[config.mk]
export PLATFORM = ihp-sg13g2
export DESIGN_NAME = feature_match_ctrl
export DESIGN_NICKNAME = d
export VERILOG_FILES = /design/src/rtl/feature_match_ctrl_pkg.sv /design/src/rtl/diff_accum_array.sv /design/src/rtl/feature_match_ctrl.sv
export SDC_FILE = /design/constraint.sdc
export NUM_CORES = 1
export LEC_CHECK = 0
export BUFFER_PORTS_ARGS = -buffer_cell sg13g2_buf_4
export CORE_UTILIZATION = 40
export CTS_CLUSTER_DIAMETER = 200
export DETAILED_ROUTE_END_ITERATION = 16
export PLACE_DENSITY_LB_ADDON = 0.15
export SYNTH_ARGS = -nofsm -noshare
export SYNTH_HDL_FRONTEND = slang
export SYNTH_SLANG_ARGS = --single-unit
[constraint.sdc]
create_clock -name clk -period 8.5 [get_ports clk]
set_input_delay 0.85 -clock clk [delete_from_list [all_inputs] [get_ports clk]]
set_output_delay 0.85 -clock clk [all_outputs]
set_load 0.01 [all_outputs]
[src/rtl/feature_match_ctrl_pkg.sv]
// Shared encodings for the feature comparator sequencer and its accumulator array.
package feature_match_pkg;
  localparam int WORD_W = 16;
  localparam int DIFF_W = 4;

  localparam logic [1:0] CMP_IDLE = 2'b00;
  localparam logic [1:0] CMP_RUN  = 2'b01;
  localparam logic [1:0] CMP_CLR  = 2'b11;

  typedef enum logic [2:0] {
    ST_IDLE,
    ST_LOAD,
    ST_DRAIN,
    ST_SCAN,
    ST_DONE
  } fsm_e;

  // Index width that never collapses to zero for single-entry ranges.
  function automatic int idx_w(input int n);
    return (n > 1) ? $clog2(n) : 1;
  endfunction
endpackage

[src/rtl/diff_accum_array.sv]
// Per-template diff accumulators: one lane per comparator, common clear/enable,
// single indexed read port used by the serial argmin scan.
module diff_accum_lane
  import feature_match_pkg::*;
#(
  parameter int ACC_W = 10
) (
  input  logic              clk,
  input  logic              rst,
  input  logic              clr,
  input  logic              en,
  input  logic [DIFF_W-1:0] diff,
  output logic [ACC_W-1:0]  acc
);
  always_ff @(posedge clk or posedge rst) begin
    if (rst)      acc <= '0;
    else if (clr) acc <= '0;
    else if (en)  acc <= acc + ACC_W'(diff);
  end
endmodule

module diff_accum_array
  import feature_match_pkg::*;
#(
  parameter int MODN  = 30,
  parameter int ACC_W = 10,
  parameter int IDX_W = 5
) (
  input  logic                         clk,
  input  logic                         rst,
  input  logic                         clr,
  input  logic                         en,
  input  logic [MODN-1:0][DIFF_W-1:0]  diff,
  input  logic [IDX_W-1:0]             rd_idx,
  output logic [ACC_W-1:0]             rd_data
);
  logic [MODN-1:0][ACC_W-1:0] acc;

  for (genvar i = 0; i < MODN; i++) begin : g_lane
    diff_accum_lane #(.ACC_W(ACC_W)) u_lane (
      .clk  (clk),
      .rst  (rst),
      .clr  (clr),
      .en   (en),
      .diff (diff[i]),
      .acc  (acc[i])
    );
  end

  assign rd_data = acc[rd_idx];
endmodule

[src/rtl/feature_match_ctrl.sv]
// Frame sequencer for the comparator array: streams feature words, accumulates
// per-template diffs behind a tag pipe, then scans serially for the best template.
module feature_match_ctrl
  import feature_match_pkg::*;
#(
  parameter int MODN    = 30,
  parameter int NWORDS  = 64,
  parameter int CMP_LAT = 2,
  localparam int ACC_W  = $clog2(NWORDS*15+1),
  localparam int IDX_W  = idx_w(MODN)
) (
  input  logic                   clk,
  input  logic                   rst,
  input  logic                   start,
  input  logic                   abort,
  input  logic [ACC_W-1:0]       thresh,
  input  logic                   in_valid,
  input  logic [WORD_W-1:0]      in_data,
  output logic                   in_ready,
  output logic [1:0]             cmp_state,
  output logic [WORD_W-1:0]      cmp_data,
  input  logic [MODN*DIFF_W-1:0] cmp_diff_bus,
  output logic                   busy,
  output logic                   done,
  output logic [IDX_W-1:0]       best_idx,
  output logic [ACC_W-1:0]       best_score,
  output logic                   match
);
  localparam int CNT_W = idx_w(NWORDS);

  typedef struct packed {
    logic [IDX_W-1:0] idx;
    logic [ACC_W-1:0] score;
    logic             match;
  } res_t;

  fsm_e                        state, state_nxt;
  logic [CNT_W-1:0]            word_cnt;
  logic [CMP_LAT-1:0]          vld_pipe, vld_nxt;
  logic [ACC_W-1:0]            thresh_q, rd_data, run_score, fin_score;
  logic [IDX_W-1:0]            scan_idx, run_idx, fin_idx;
  logic [MODN-1:0][DIFF_W-1:0] diff_lanes;
  res_t                        res_q;
  logic                        xfer, accept, last_word, last_lane, take;

  assign diff_lanes = cmp_diff_bus;
  assign xfer       = in_valid & in_ready;
  assign accept     = (state == ST_IDLE) & start & ~abort;
  assign last_word  = (word_cnt == CNT_W'(NWORDS-1));
  assign last_lane  = (scan_idx == IDX_W'(MODN-1));
  // Each accepted word tags the cycle its diffs will land on the bus.
  assign vld_nxt    = CMP_LAT'({vld_pipe, xfer});

  always_ff @(posedge clk or posedge rst) begin
    if (rst) state <= ST_IDLE;
    else     state <= state_nxt;
  end

  always_comb begin
    state_nxt = state;
    if (abort) state_nxt = ST_IDLE;
    else begin
      case (state)
        ST_IDLE:  if (start) state_nxt = ST_LOAD;
        ST_LOAD:  if (xfer && last_word) state_nxt = ST_DRAIN;
        // Leave once the final tag is at the pipe output this cycle.
        ST_DRAIN: if (vld_nxt == '0) state_nxt = ST_SCAN;
        ST_SCAN:  if (last_lane) state_nxt = ST_DONE;
        ST_DONE:  state_nxt = ST_IDLE;
        default:  state_nxt = ST_IDLE;
      endcase
    end
  end

  always_comb begin
    in_ready  = 1'b0;
    busy      = 1'b0;
    done      = 1'b0;
    cmp_state = CMP_IDLE;
    case (state)
      ST_LOAD:  begin in_ready = 1'b1; busy = 1'b1; cmp_state = CMP_RUN; end
      ST_DRAIN: begin busy = 1'b1; cmp_state = CMP_RUN; end
      ST_SCAN:  begin busy = 1'b1; cmp_state = CMP_CLR; end
      ST_DONE:  done = 1'b1;
      default:  ;
    endcase
  end

  always_ff @(posedge clk or posedge rst) begin
    if (rst) begin
      vld_pipe <= '0;
      word_cnt <= '0;
      thresh_q <= '0;
      cmp_data <= '0;
    end else begin
      vld_pipe <= abort ? '0 : vld_nxt;
      if (accept)    begin word_cnt <= '0; thresh_q <= thresh; end
      else if (xfer) word_cnt <= word_cnt + 1'b1;
      if (xfer) cmp_data <= in_data;
    end
  end

  diff_accum_array #(.MODN(MODN), .ACC_W(ACC_W), .IDX_W(IDX_W)) u_acc (
    .clk     (clk),
    .rst     (rst),
    .clr     (accept),
    .en      (vld_pipe[CMP_LAT-1]),
    .diff    (diff_lanes),
    .rd_idx  (scan_idx),
    .rd_data (rd_data)
  );

  // Strict less-than keeps the lowest index on ties.
  assign take      = (scan_idx == '0) || (rd_data < run_score);
  assign fin_idx   = take ? scan_idx : run_idx;
  assign fin_score = take ? rd_data  : run_score;

  // Running minimum is private so an aborted scan never disturbs reported results.
  always_ff @(posedge clk or posedge rst) begin
    if (rst) begin
      scan_idx  <= '0;
      run_idx   <= '0;
      run_score <= '0;
      res_q     <= '0;
    end else begin
      scan_idx <= (state == ST_SCAN) ? scan_idx + 1'b1 : '0;
      if (state == ST_SCAN) begin
        run_idx   <= fin_idx;
        run_score <= fin_score;
      end
      if (state == ST_SCAN && last_lane && !abort) begin
        res_q.idx   <= fin_idx;
        res_q.score <= fin_score;
        res_q.match <= (fin_score <= thresh_q);
      end
    end
  end

  assign best_idx   = res_q.idx;
  assign best_score = res_q.score;
  assign match      = res_q.match;
endmodule

== Word level (Yosys, flattened, before mapping) ==
Cells that the tools add are included.

* $add $sub $neg: 32
* Magnitude comparators: 3
* Equality and inequality tests: 10
* Mux-type cells: 78
* Bitwise logic cells: 4
* Reduce and logical (&&, ||, !) cells: 13

{| class="wikitable"
|+ Operators by type and width
! operator !! count
|-
| $mux W10 || 62
|-
| $add A10 B4 Y10 || 30
|-
| $bmux W10 S5 || 1
|-
| $mux W3 || 5
|-
| $mux W6 || 2
|-
| $ne A3 B3 Y1 const B || 4
|-
| $pmux W3 S4 || 1
|-
| $le A10 B10 Y1 || 1
|-
| $lt A10 B10 Y1 || 1
|-
| $mux W5 || 2
|-
| $add A6 B1 Y6 const B || 1
|-
| $eq A3 B2 Y1 const B || 2
|-
| $eq A6 B6 Y1 const B || 1
|-
| $lt A5 B6 Y1 const B || 1
|-
| $add A5 B1 Y5 const B || 1
|-
| $eq A5 B5 Y1 const B || 1
|-
| $logic_not A5 Y1 || 1
|-
| $pmux W2 S2 || 1
|-
| $reduce_and A4 Y1 || 1
|-
| $reduce_bool A2 Y1 || 2
|-
| $and A1 B1 Y1 || 3
|-
| $eq A3 B1 Y1 const B || 1
|-
| $eq A3 B3 Y1 const B || 1
|-
| $logic_and A1 B1 Y1 || 3
|-
| 9 further kinds || 11
|}

* Register bits: 373
* Input port bits: 151
* Output and inout bits: 37
* Word-level logic and storage cells: 181

== Depth between registers and ports, before layout ==
Gate-level depths: netlist of run 1.

* Word-level depth: 7
* Mapped depth: 21
* Gate-level depth less buffers: 13

== Cells and area by module ==
From an unflattened synthesis of run 1, not the netlist that was laid out.

* Cell total of the unflattened synthesis: 2963
* Area total of the unflattened synthesis: 46006.4 sq um

{| class="wikitable"
|+ Modules (own cells, without submodules)
! module !! instances !! cells each !! area an instance (sq um) !! seq. area each (sq um)
|-
| diff_accum_lane || 30 || 74 || 1123.1 || 489.9
|-
| feature_match_ctrl || 1 || 426 || 7482.3 || 3576.2
|-
| diff_accum_array || 1 || 317 || 4830.7 || 0.0
|}

== Worst setup path after synthesis of run 1 ==
Ideal clock, no wire load.

* Path type: register -> register
* Start: reg scan_idx[1]
* End: reg match (netlist name)
* Setup time: 0.127 ns
* Arrival time: 2.224 ns
* Required time: 8.373 ns
* Path slack: 6.148 ns
* Stages on the path, launching flop included: 20
* Buffers on the path: 7
* Period minus slack after synthesis: 2.352 ns
* Path through: dfrbpq_1 buf_8 buf_8 buf_8 mux2_1 mux4_1 a221oi_1 buf_4 a21oi_1 a221oi_1 nand4_1 buf_4 and2_1 buf_4 buf_16 a221oi_1 o21ai_1 a221oi_1 o21ai_1 a22oi_1

* Word-level cells in the longest chain between the ends: 6
* Elaborated cells on any way between the ends: 10
* Classes of those cells: order compare: 2; eq/ne: 1; mux: 3; reduce/logical: 4

{| class="wikitable"
|+ RTL lines
! item !! RTL line !! text
|-
| from (decl) || feature_match_ctrl.sv:41 || <nowiki>logic [IDX_W-1:0] scan_idx, run_idx, fin_idx;</nowiki>
|-
| from (signal assigned) || feature_match_ctrl.sv:126 || <nowiki>scan_idx <= (state == ST_SCAN) ? scan_idx + 1'b1 : '0;</nowiki>
|-
| $bmux W10 S5 || diff_accum_array.sv:50 || <nowiki>assign rd_data = acc[rd_idx];</nowiki>
|-
| $mux W10 (not written as such) || diff_accum_array.sv:50 ||
|-
| $lt A10 B10 Y1 || feature_match_ctrl.sv:114 || <nowiki>assign take = (scan_idx == '0) || (rd_data < run_score);</nowiki>
|-
| $logic_or A1 B1 Y1 || feature_match_ctrl.sv:114 ||
|-
| $mux W10 || feature_match_ctrl.sv:116 || <nowiki>assign fin_score = take ? rd_data : run_score;</nowiki>
|-
| $le A10 B10 Y1 || feature_match_ctrl.sv:134 || <nowiki>res_q.match <= (fin_score <= thresh_q);</nowiki>
|}

Several ways; a longest one is shown, not always the timed one. The select of a mux whose other input is x is not followed.
A chain may end at the register's enable or synchronous reset.

== Final worst setup path of run 1 ==
* Start: reg scan_idx[0]
* End: reg match (netlist name)

* Word-level cells in the longest chain between the ends: 6
* Elaborated cells on any way between the ends: 10
* Classes of those cells: order compare: 2; eq/ne: 1; mux: 3; reduce/logical: 4

{| class="wikitable"
|+ RTL lines
! item !! RTL line
|-
| $bmux W10 S5 || diff_accum_array.sv:50
|-
| $mux W10 (not written as such) || diff_accum_array.sv:50
|-
| $lt A10 B10 Y1 || feature_match_ctrl.sv:114
|-
| $logic_or A1 B1 Y1 || feature_match_ctrl.sv:114
|-
| $mux W10 || feature_match_ctrl.sv:116
|-
| $le A10 B10 Y1 || feature_match_ctrl.sv:134
|}

Several ways; a longest one is shown, not always the timed one. The select of a mux whose other input is x is not followed.

==> results.json, run 1 <==
{
  "layout-drive-gt1-share": 0.0971,
  "fmaxAchievable_ghz": 0.242,
  "sum_of_metal3_wire_segment_lengths_after_detailed_routing_um": 41400,
  "drt_pre_antenna_iters": 4,
  "r2r-start": "scan_idx[0]$_DFF_PP0_",
  "worstHoldPathType": "reg2reg",
  "most_numerous_cell_in_the_yosys_netlist": "nor2_1",
  "min_period_over_period": 0.486,
  "core_area_sq_um": 102000,
  "postSynthAreaPerCell_sq_um": 16.5,
  "cts.sink_count": 373,
  "yosys-top-cells-area": "dfrbpq_1 45%, nor2_1 8.2%, xnor2_1 7.5%",
  "type_of_the_worst_setup_path": "reg2reg",
  "worst_pin_slew_ns": 0.741,
  "tritoncts": "done",
  "end_kind": "flip-flop",
  "hold_path.startpoint": "vld_pipe[0]$_DFF_PP0_",
  "synthesis.instances": 2485,
  "synth.yosys.seq_area_share": 0.446,
  "cts-hold-fix-buffers": 0,
  "clk_root_buffer_cell": "buf_16",
  "setup-tns-final_ns": 0,
  "h_tree_lvl_count": 3,
  "detail-route-antenna-nets": 0,
  "syn-num-nets": 2636,
  "vias": 16900,
  "synth_top_area_share": 0.446,
  "worst_setup_path_start_kind": "flip-flop",
  "detailedPlacementHpwl_um": 71500,
  "report.final.setup_viol": 0,
  "floorplan.initialDensity": 0.404,
  "remaining_overflow_grt": 0,
  "min_path_cells": 1,
  "wl_um": 88900,
  "largest_net_degree_at_the_start_of_global_routing": 9,
  "insertion_delay_to_the_later_sink_of_the_worst_skew_pair_ns": 0.29,
  "cts_setup_buffers": 0,
  "cts_buffers": 56,
  "layout.cells.non_filler": 2679,
  "synthTopCellsByCount": "464 x nor2_1, 373 x dfrbpq_1, 262 x nand2_1",
  "globalRouteTotalUtil": 0.0918,
  "floorplan.die.height_um": 355,
  "final.setup_skew_ns": 0.00696,
  "synth.ff_latch_count": 373,
  "place_congestion": 0.511,
  "port_buffers": 187,
  "distinct_cell_type_count_of_the_synthesized_netlist": 39,
  "layout.nets": 2830,
  "r2r_slack_ns": 4.37,
  "slew_headroom": 0.704,
  "end_of_the_worst_register_to_register_path": "match$_DFFE_PP0P_",
  "powerDensity_nw_per_um2": 106,
  "detailed_place.area_sq_um": 42600,
  "clk_path_buf_depth": 3,
  "peakVddDrop_mv": 1.55,
  "synthesis.area_sq_um": 41000,
  "design_area_sq_um": 45200,
  "status": "finished clean",
  "numPlacedInstances": 2621,
  "critPathRequiredTime_ns": 8.66,
  "report.final.slew_viol_count": 0,
  "routed_wire_length_per_instance_um": 33.2,
  "area_delta_synth_final_pct": 10.3,
  "vias_per_cell": 6.32,
  "wl_metal4_um": 1300,
  "tapCellCount": 0,
  "core.rowCount": 84,
  "die_width_um": 355,
  "cp_data_arrival_time_ns": 4.29,
  "hold_viol_final": 0,
  "io_pins": 188,
  "cap_viol_max_count": 0,
  "unrepaired_setup_endpoints_after_global_routing": "false",
  "drc": 0,
  "grt_antenna_before_repair": 0,
  "report.power.total_w": 0.00481,
  "post_synthesis_cell_type_with_the_largest_combined_area": "dfrbpq_1",
  "ys.flop_type": "dfrbpq_1",
  "wl_metal2_um": 46100,
  "min_period_ns": 4.13,
  "grt_pass1_wl_um": 134000,
  "grt_pass1_vias": 18100,
  "worstHoldEndpoint": "vld_pipe[1]$_DFF_PP0_",
  "critical_path.max_fanout": 8,
  "fanout_violations": 0,
  "clock_input_transition_at_the_sequential_cells_of_the_worst_setup_and_hold_paths_ns": 0.03,
  "insertedDiodeCount": 0,
  "worst-r2r-cell-count": 18,
  "initialDrtViolationCount": 713,
  "power.leakage_nw": 3760,
  "cts-resized-gates": 0,
  "final.fill_count": 6019,
  "die_area_sq_um": 126000,
  "ys.warnings.count": 1
}
==> state kept, by name (all words and copies together) (netlist names) <==
register	count
run_idx	5
best_score	10
match	1
vld_pipe	2
cmp_data	16
u_acc.g_lane.u_lane.acc	300
scan_idx	5
thresh_q	10
word_cnt	6
best_idx	5
state	3
run_score	10
==> metrics by stage <==
| step | hold slack (ns) | utilization | setup WS (ns) |
|---|---|---|---|
| 2_1_floorplan | 0.257 | - | 1.16 |
| 3_3_place_gp | 0.263 | 0.420 | 4.66 |
| 3_5_place_dp | 0.263 | 0.420 | 4.52 |
| 4_1_cts | 0.271 | 0.446 | 4.52 |
| 5_1_grt | 0.282 | 0.446 | 4.17 |
| 6_report | 0.274 | 0.446 | 4.37 |
==> kinds of logic (layout without fill, tap and decap cells) <==
group,after synthesis,count (layout),share of synthesized area
buffers and inverters,312,506,0.0698
and+or+nand+nor,1063,1063,0.210
xor gates and xnor gates,358,358,0.127
DFF,373,373,0.446
muxes,155,155,0.0934
AOI/OAI and AO/OA,224,224,0.0545
==> report_power, final <==
group	total, W	switching, W	internal [W]
logic	0.000569	0.000291	0.000278
registers	0.00272	0.000115	0.00260
clock network	0.00153	0.000543	0.000984
==> layout by cell type, fill, tap and decap left out, types with 14 or more instances in the layout <==
cell	n
a21o_1	21
a21oi_1	73
a221oi_1	14
a22oi_1	24
and2_1	56
and3_1	26
buf_1	191
buf_16	57
buf_4	187
dfrbpq_1	373
inv_1	67
mux2_1	104
mux4_1	51
nand2_1	262
nand2b_1	23
nand3_1	73
nand4_1	20
nor2_1	464
nor2b_1	17
nor3_1	57
o21ai_1	91
or2_1	37
xnor2_1	213
xor2_1	145
==> per-layer routing <==
metal,track usage,share of wire
Metal5,0.000514,0.0014
Metal4,0.000670,0.015
Metal3,0.153,0.47
Metal2,0.219,0.52
==> worst max-delay path by stage <==
stage | from | slack (ns) | to | cells after the start
after detailed placement | scan_idx[0]$_DFF_PP0_ | 4.52 | match$_DFFE_PP0P_ | 18
final | scan_idx[0]$_DFF_PP0_ | 4.37 | match$_DFFE_PP0P_ | 18
after global routing | scan_idx[0]$_DFF_PP0_ | 4.17 | match$_DFFE_PP0P_ | 18
after global placement | scan_idx[0]$_DFF_PP0_ | 4.66 | match$_DFFE_PP0P_ | 18
after floorplan | rst | 1.16 | best_idx[0]$_DFFE_PP0P_ | 1
after CTS | scan_idx[0]$_DFF_PP0_ | 4.52 | match$_DFFE_PP0P_ | 18
==> worst max-delay path, stage by stage (launching register included) <==
cell      delay (ns)
dfrbpq_1        0.28
buf_1           0.31
buf_1           0.30
buf_1           0.39
nor2_2          0.13
a21oi_1         0.11
a221oi_1        0.15
a221oi_1        0.51
a21oi_1         0.20
a221oi_1        0.20
nand4_1         0.25
buf_1           0.18
buf_1           0.16
nand2_2         0.13
buf_1           0.20
o21ai_1         0.13
a221oi_1        0.21
o21ai_1         0.09
a22oi_1         0.08
==> final cells by class <==
class / count / area (sq um) / area share
Timing Repair Buffer: 378 / 4100 / 0.0906
Multi-Input combinational cell: 1800 / 19900 / 0.439
Clock buffer: 58 / 2610 / 0.0577
Sequential cell: 373 / 18300 / 0.404
Inverter: 70 / 386 / 0.00854
Note: power is estimated with default switching activity, not from simulation.
==> run 2: changes to the inputs <==
Settings changed: ABC_AREA set to 1.
Clock period 8.5 ns to 3.8 ns, I/O delays scaled along.
==> run 2 against run 1 <==
- non-clock buffer count rose by 28
- flip-flop and latch count did not move
- clock-buffer cell count did not move
- power rose to 2.8 times the previous value
- critical path depth rose by 17
- synthesized area fell by 3.0%
- via count rose by 16%
- combinational power rose to 5.0 times the previous value
- first-iteration DRC count rose by 28%
- die area fell by 2.7%
- sequential power rose to 2.6 times the previous value
- clock power rose by 120%
- critical endpoint unchanged
- largest power group unchanged
==> results.json, run 2 <==
{
  "r2r-start": "scan_idx[0]$_DFF_PP0_",
  "report.power.total_w": 0.0134,
  "utilization_after_layout": 0.452,
  "detailedPlacementHpwl_um": 80000,
  "end_kind": "flip-flop",
  "layout_commonest_cell": "nand2_1",
  "mostFrequentLayoutCells": "404 x nand2_1, 373 x dfrbpq_1, 328 x inv_1, 316 x nor2_1, 237 x o21ai_1",
  "ys.flop_type": "dfrbpq_1",
  "timing.critical_path.slowest_stage_cell": "dfrbpq_1",
  "io_pins": 188,
  "core_area_sq_um": 98800,
  "layout.nets": 3242,
  "setup-tns-final_ns": 0,
  "h_tree_lvl_count": 3,
  "min_period_ns": 3.37,
  "worst_pin_slew_ns": 0.503,
  "core.rowCount": 83,
  "clk_path_buf_depth": 3,
  "die_area_sq_um": 123000,
  "cts_setup_buffers": 0,
  "hold-worst-slack_ns": 0.256,
  "crit_start": "scan_idx[0]$_DFF_PP0_",
  "critPathRequiredTime_ns": 3.97,
  "drc": 0,
  "detailed_place.area_sq_um": 42000,
  "worst_setup_path_start_kind": "flip-flop",
  "critical_path.max_fanout": 8,
  "synthTopCellsByCount": "404 x nand2_1, 373 x dfrbpq_1, 329 x inv_1",
  "synthesis.area_sq_um": 39800,
  "cts-resized-gates": 0,
  "post_synthesis_cell_type_with_the_largest_combined_area": "dfrbpq_1",
  "cp_common_cell": "nand2_1",
  "grt_pass1_wl_um": 146000,
  "largest_net_degree_at_the_start_of_global_routing": 9,
  "fanout_violations": 0,
  "slew_headroom": 0.799,
  "tritoncts": "done",
  "hold_viol_final": 0,
  "leading_registers_by_flop_count": "u_acc.g_lane.u_lane.acc x300, cmp_data x16",
  "remaining_overflow_grt": 0,
  "synth.yosys.seq_area_share": 0.459,
  "wl_um": 98600,
  "layout-drive-gt1-share": 0.0964,
  "final.fill_count": 6051,
  "cts_buffers": 56,
  "area_delta_synth_final_pct": 12.2,
  "type_of_the_worst_setup_path": "reg2reg",
  "clock_input_transition_at_the_sequential_cells_of_the_worst_setup_and_hold_paths_ns": 0.03,
  "peakVddDrop_mv": 8.21,
  "grt_antenna_before_repair": 0,
  "routed_wire_length_per_instance_um": 31.9,
  "die_width_um": 350,
  "cp_data_arrival_time_ns": 3.54,
  "min_period_over_period": 0.888,
  "report.final.setup_viol": 0,
  "cap_viol_max_count": 0,
  "critical-path-max-stage-delay_ns": 0.32,
  "worstHoldPathType": "in2reg",
  "floorplan.die.height_um": 350,
  "port_buffers": 187,
  "vias_per_cell": 6.35,
  "tapCellCount": 0,
  "floorplan.initialDensity": 0.403,
  "ys.warnings.count": 1,
  "powerDensity_nw_per_um2": 301,
  "detail-route-antenna-nets": 0,
  "design_area_sq_um": 44600,
  "insertion_delay_to_the_later_sink_of_the_worst_skew_pair_ns": 0.29,
  "cts-hold-fix-buffers": 0,
  "largest_register_ffs": 300,
  "synth.ff_latch_count": 373,
  "drt_pre_antenna_iters": 5,
  "largest-register": "u_acc.g_lane.u_lane.acc",
  "most_numerous_cell_in_the_yosys_netlist": "nand2_1",
  "status": "finished clean",
  "place_congestion": 0.502,
  "yosys-top-cells-area": "dfrbpq_1 46%, nand2_1 7.4%, nor2_1 5.8%",
  "postSynthAreaPerCell_sq_um": 14.2,
  "fmaxAchievable_ghz": 0.296,
  "distinct_cell_type_count_of_the_synthesized_netlist": 36,
  "insertedDiodeCount": 0,
  "hold_path.startpoint": "abort",
  "report.final.slew_viol_count": 0,
  "initialDrtViolationCount": 915,
  "unrepaired_setup_endpoints_after_global_routing": "false",
  "clk_root_buffer_cell": "buf_16",
  "power.leakage_nw": 3600,
  "vias": 19600,
  "syn-num-nets": 2944,
  "grt_pass1_vias": 19900,
  "synth_top_area_share": 0.459,
  "final.setup_skew_ns": 0.0126,
  "cts.sink_count": 373,
  "globalRouteTotalUtil": 0.103,
  "synthesis.instances": 2793
}
run 2: cell count changes in the layout (fill, tap and decap cells not counted), moves of 87 or more:
cell     change
inv_1      +261
xnor2_1    -203
nor2_1     -148
o21ai_1    +146
nand2_1    +142
a21oi_1    +103
nor3_1      +98
nand3_1     +87
run 2: path summary, 6_finish.rpt:
kind / endpoint / slack, ns / cells past startpoint
worst max-delay path: match$_DFFE_PP0P_ / 0.43 / 35
worst min-delay path: state[2]$_DFFE_PP0P_ / 0.26 / 2
worst max register to register: match$_DFFE_PP0P_ / 0.43 / 35
worst min register to register: vld_pipe[1]$_DFF_PP0_ / 0.27 / 1
max in group asynchronous: u_acc.g_lane[14].u_lane.acc[0]$_DFFE_PP0P_ / 2.30 / 6
min in group asynchronous: u_acc.g_lane[1].u_lane.acc[7]$_DFFE_PP0P_ / 0.40 / 2
run 2: per-stage QoR:
step / instances / setup slack [ns]
3_5_place_dp: 3033 / 0.432
4_1_cts: 3091 / 0.410
5_1_grt: 3091 / 0.108
6_report: 3091 / 0.425
3_3_place_gp: 3033 / 0.460
2_1_floorplan: 2793 / 0.0472
run 2: worst max-delay path, delay by kind of cell (launching register included):
| kind | cells | cell delay [ns] |
|---|---|---|
| flip-flops | 1 | 0.32 |
| AO/OA/AOI/OAI | 2 | 0.16 |
| buffers and inverters | 6 | 0.93 |
| AND/OR/NAND/NOR | 27 | 1.84 |
run 2: power by group:
| group | switching [W] | total (W) | internal (W) |
|---|---|---|---|
| Sequential | 0.000598 | 0.00715 | 0.00655 |
| Clock | 0.00122 | 0.00343 | 0.00220 |
| Combinational | 0.00166 | 0.00284 | 0.00118 |
run 2: area by class of cell:
cell class	count	area, sq um	area share
repair buffers	406	4360	0.0977
clock buffers	58	2610	0.0585
inverters	337	1880	0.0421
flip-flops and latches	373	18300	0.409
multi-input cells	1917	17500	0.392
run 2: cell families (layout without fill, tap and decap cells):
group                  count (synthesis)  after routing  share of synthesized area
AO/OA/AOI/OAI                        511            511                      0.122
XOR/XNOR                             120            120                     0.0438
buffers and inverters                503            801                      0.101
flip-flops                           373            373                      0.459
multiplexers                          28             28                     0.0128
AND/OR/NAND/NOR                     1258           1258                      0.261
run 2: metal layers:
metal / GRT usage / routed length [um]
Metal3: 0.174 / 46400
Metal2: 0.240 / 49300
Metal5: 0 / 0
Metal4: 0.00226 / 2810
==> run 3: changes to the inputs <==
Settings changed: CORE_MARGIN set to 20.
==> run 3 against run 2 <==
- first-iteration DRC count up 10%
- sequential share of layout area about the same
- global-route usage fell by 0.25 points
- clock power is essentially flat
- highest routed layer is now Metal5
- core utilization is 0.56 points higher
- die area increased by 2.9%
- cell area barely moved
- clock-buffer cell count stayed put
- via count rose by 0.46%
- critical path type unchanged
- sequential power barely moved
- flip-flop and latch count stayed put
==> results.json, run 3 (synthesis results as in run 2) <==
{
  "report.final.slew_viol_count": 0,
  "die_width_um": 355,
  "cp_data_arrival_time_ns": 3.41,
  "clk_root_buffer_cell": "buf_16",
  "place_congestion": 0.543,
  "unrepaired_setup_endpoints_after_global_routing": "false",
  "type_of_the_worst_setup_path": "reg2reg",
  "port_buffers": 187,
  "insertion_delay_to_the_later_sink_of_the_worst_skew_pair_ns": 0.29,
  "cts.sink_count": 373,
  "routed_wire_length_per_instance_um": 31.9,
  "min_period_over_period": 0.854,
  "layout_commonest_cell": "nand2_1",
  "vias_per_cell": 6.37,
  "floorplan.initialDensity": 0.408,
  "report.power.total_w": 0.0134,
  "initialDrtViolationCount": 1007,
  "tapCellCount": 0,
  "cp_common_cell": "nand2_1",
  "largest_net_degree_at_the_start_of_global_routing": 9,
  "cts-hold-fix-buffers": 0,
  "report.final.setup_viol": 0,
  "slew_headroom": 0.772,
  "peakVddDrop_mv": 7.29,
  "worst_pin_slew_ns": 0.570,
  "mostFrequentLayoutCells": "404 x nand2_1, 373 x dfrbpq_1, 328 x inv_1, 316 x nor2_1, 237 x o21ai_1",
  "timing.critical_path.slowest_stage_cell": "dfrbpq_1",
  "remaining_overflow_grt": 0,
  "worst_setup_path_start_kind": "flip-flop",
  "floorplan.die.height_um": 355,
  "multi_input_comb_area_sq_um": 17500,
  "grt_pass1_vias": 20100,
  "fanout_violations": 0,
  "worstHoldPathType": "in2reg",
  "drc": 0,
  "grt_antenna_before_repair": 0,
  "wl_um": 98800,
  "cts_setup_buffers": 0,
  "fmaxAchievable_ghz": 0.308,
  "cts-resized-gates": 0,
  "critical-path-top-delay-family": "simple AND/OR/NAND/NOR gates",
  "core_area_sq_um": 97600,
  "globalRouteTotalUtil": 0.100,
  "clock_input_transition_at_the_sequential_cells_of_the_worst_setup_and_hold_paths_ns": 0.03,
  "final.setup_skew_ns": 0.0133,
  "detail-route-antenna-nets": 0,
  "die_area_sq_um": 126000,
  "cts_buffers": 56,
  "layout.nets": 3248,
  "cap_viol_max_count": 0,
  "setup-tns-final_ns": 0,
  "critical_path.max_fanout": 8,
  "critPathRequiredTime_ns": 3.97,
  "preCtsSetupSlack_ns": 0.603,
  "min_period_ns": 3.25,
  "critical-path-max-stage-delay_ns": 0.32,
  "hold_viol_final": 0,
  "power.leakage_nw": 3510,
  "finalWorstSetupSlack_ns": 0.555,
  "critPathBufInv": 4,
  "status": "finished clean",
  "powerDensity_nw_per_um2": 300,
  "area_delta_synth_final_pct": 12.2,
  "leading_registers_by_flop_count": "u_acc.g_lane.u_lane.acc x300, cmp_data x16",
  "drt_pre_antenna_iters": 5,
  "layout-drive-gt1-share": 0.0949,
  "end_kind": "flip-flop",
  "vias": 19700,
  "grt_pass1_wl_um": 148000,
  "detailed_place.area_sq_um": 42000,
  "insertedDiodeCount": 0,
  "h_tree_lvl_count": 3,
  "final.fill_count": 5974,
  "design_area_sq_um": 44600,
  "seq_area_sq_um": 18300,
  "clk_path_buf_depth": 3,
  "io_pins": 188,
  "largest_register_ffs": 300,
  "utilization_after_layout": 0.457,
  "core.rowCount": 82,
  "detailedPlacementHpwl_um": 80400,
  "largest-register": "u_acc.g_lane.u_lane.acc",
  "tritoncts": "done"
}
==> run 3: changes by cell type in the layout (fill, tap and decap cells not counted) <==
cell | before | now
buf_4 | 190 | 187
buf_1 | 205 | 215
buf_8 | 2 | 1
==> run 3: cell type report <==
| cell class | count | area share |
|---|---|---|
| Clock buffer | 58 | 0.0585 |
| Inverter | 337 | 0.0421 |
| Multi-Input combinational cell | 1917 | 0.392 |
| Sequential cell | 373 | 0.409 |
| Timing Repair Buffer | 412 | 0.0978 |
==> run 3: report_power, final <==
part | switching [W] | internal [W]
registers | 0.000586 | 0.00655
clock network | 0.00121 | 0.00220
logic | 0.00167 | 0.00117
==> run 3: final timing paths <==
kind                                  startpoint                                          to  slack [ns]  cells after the start
min                                        abort                        state[2]$_DFFE_PP0P_        0.25                      2
min in group asynchronous                    rst   u_acc.g_lane[8].u_lane.acc[9]$_DFFE_PP0P_        0.39                      2
min reg2reg                vld_pipe[0]$_DFF_PP0_                       vld_pipe[1]$_DFF_PP0_        0.28                      1
max in group asynchronous                    rst  u_acc.g_lane[12].u_lane.acc[1]$_DFFE_PP0P_        2.28                      6
max                        scan_idx[0]$_DFF_PP0_                           match$_DFFE_PP0P_        0.55                     31
max reg2reg                scan_idx[0]$_DFF_PP0_                           match$_DFFE_PP0P_        0.55                     31
==> run 3: worst reg2reg max path, delay by kind of cell, from the launching register on <==
kind | cells | stage delay, ns
DFF | 1 | 0.32
and+or+nand+nor | 23 | 1.69
AOI/OAI and AO/OA | 4 | 0.51
buffers and inverters | 4 | 0.63
==> run 3: per-stage QoR <==
step | hold WS, ns | cells
after floorplan | 0.257 | 2793
after global placement | 0.275 | 3039
after detailed placement | 0.277 | 3039
after CTS | 0.194 | 3097
after global routing | 0.200 | 3097
final | 0.255 | 3097
==> run 3: layer usage <==
layer	wire length [um]	up-vias	GRT usage	part of all wire
Metal2	48800	9311	0.234	0.49
Metal5	23	-	0	0.00023
Metal4	2820	4	0.0000997	0.029
Metal3	47100	438	0.172	0.48
Metal1	-	9980	-	-
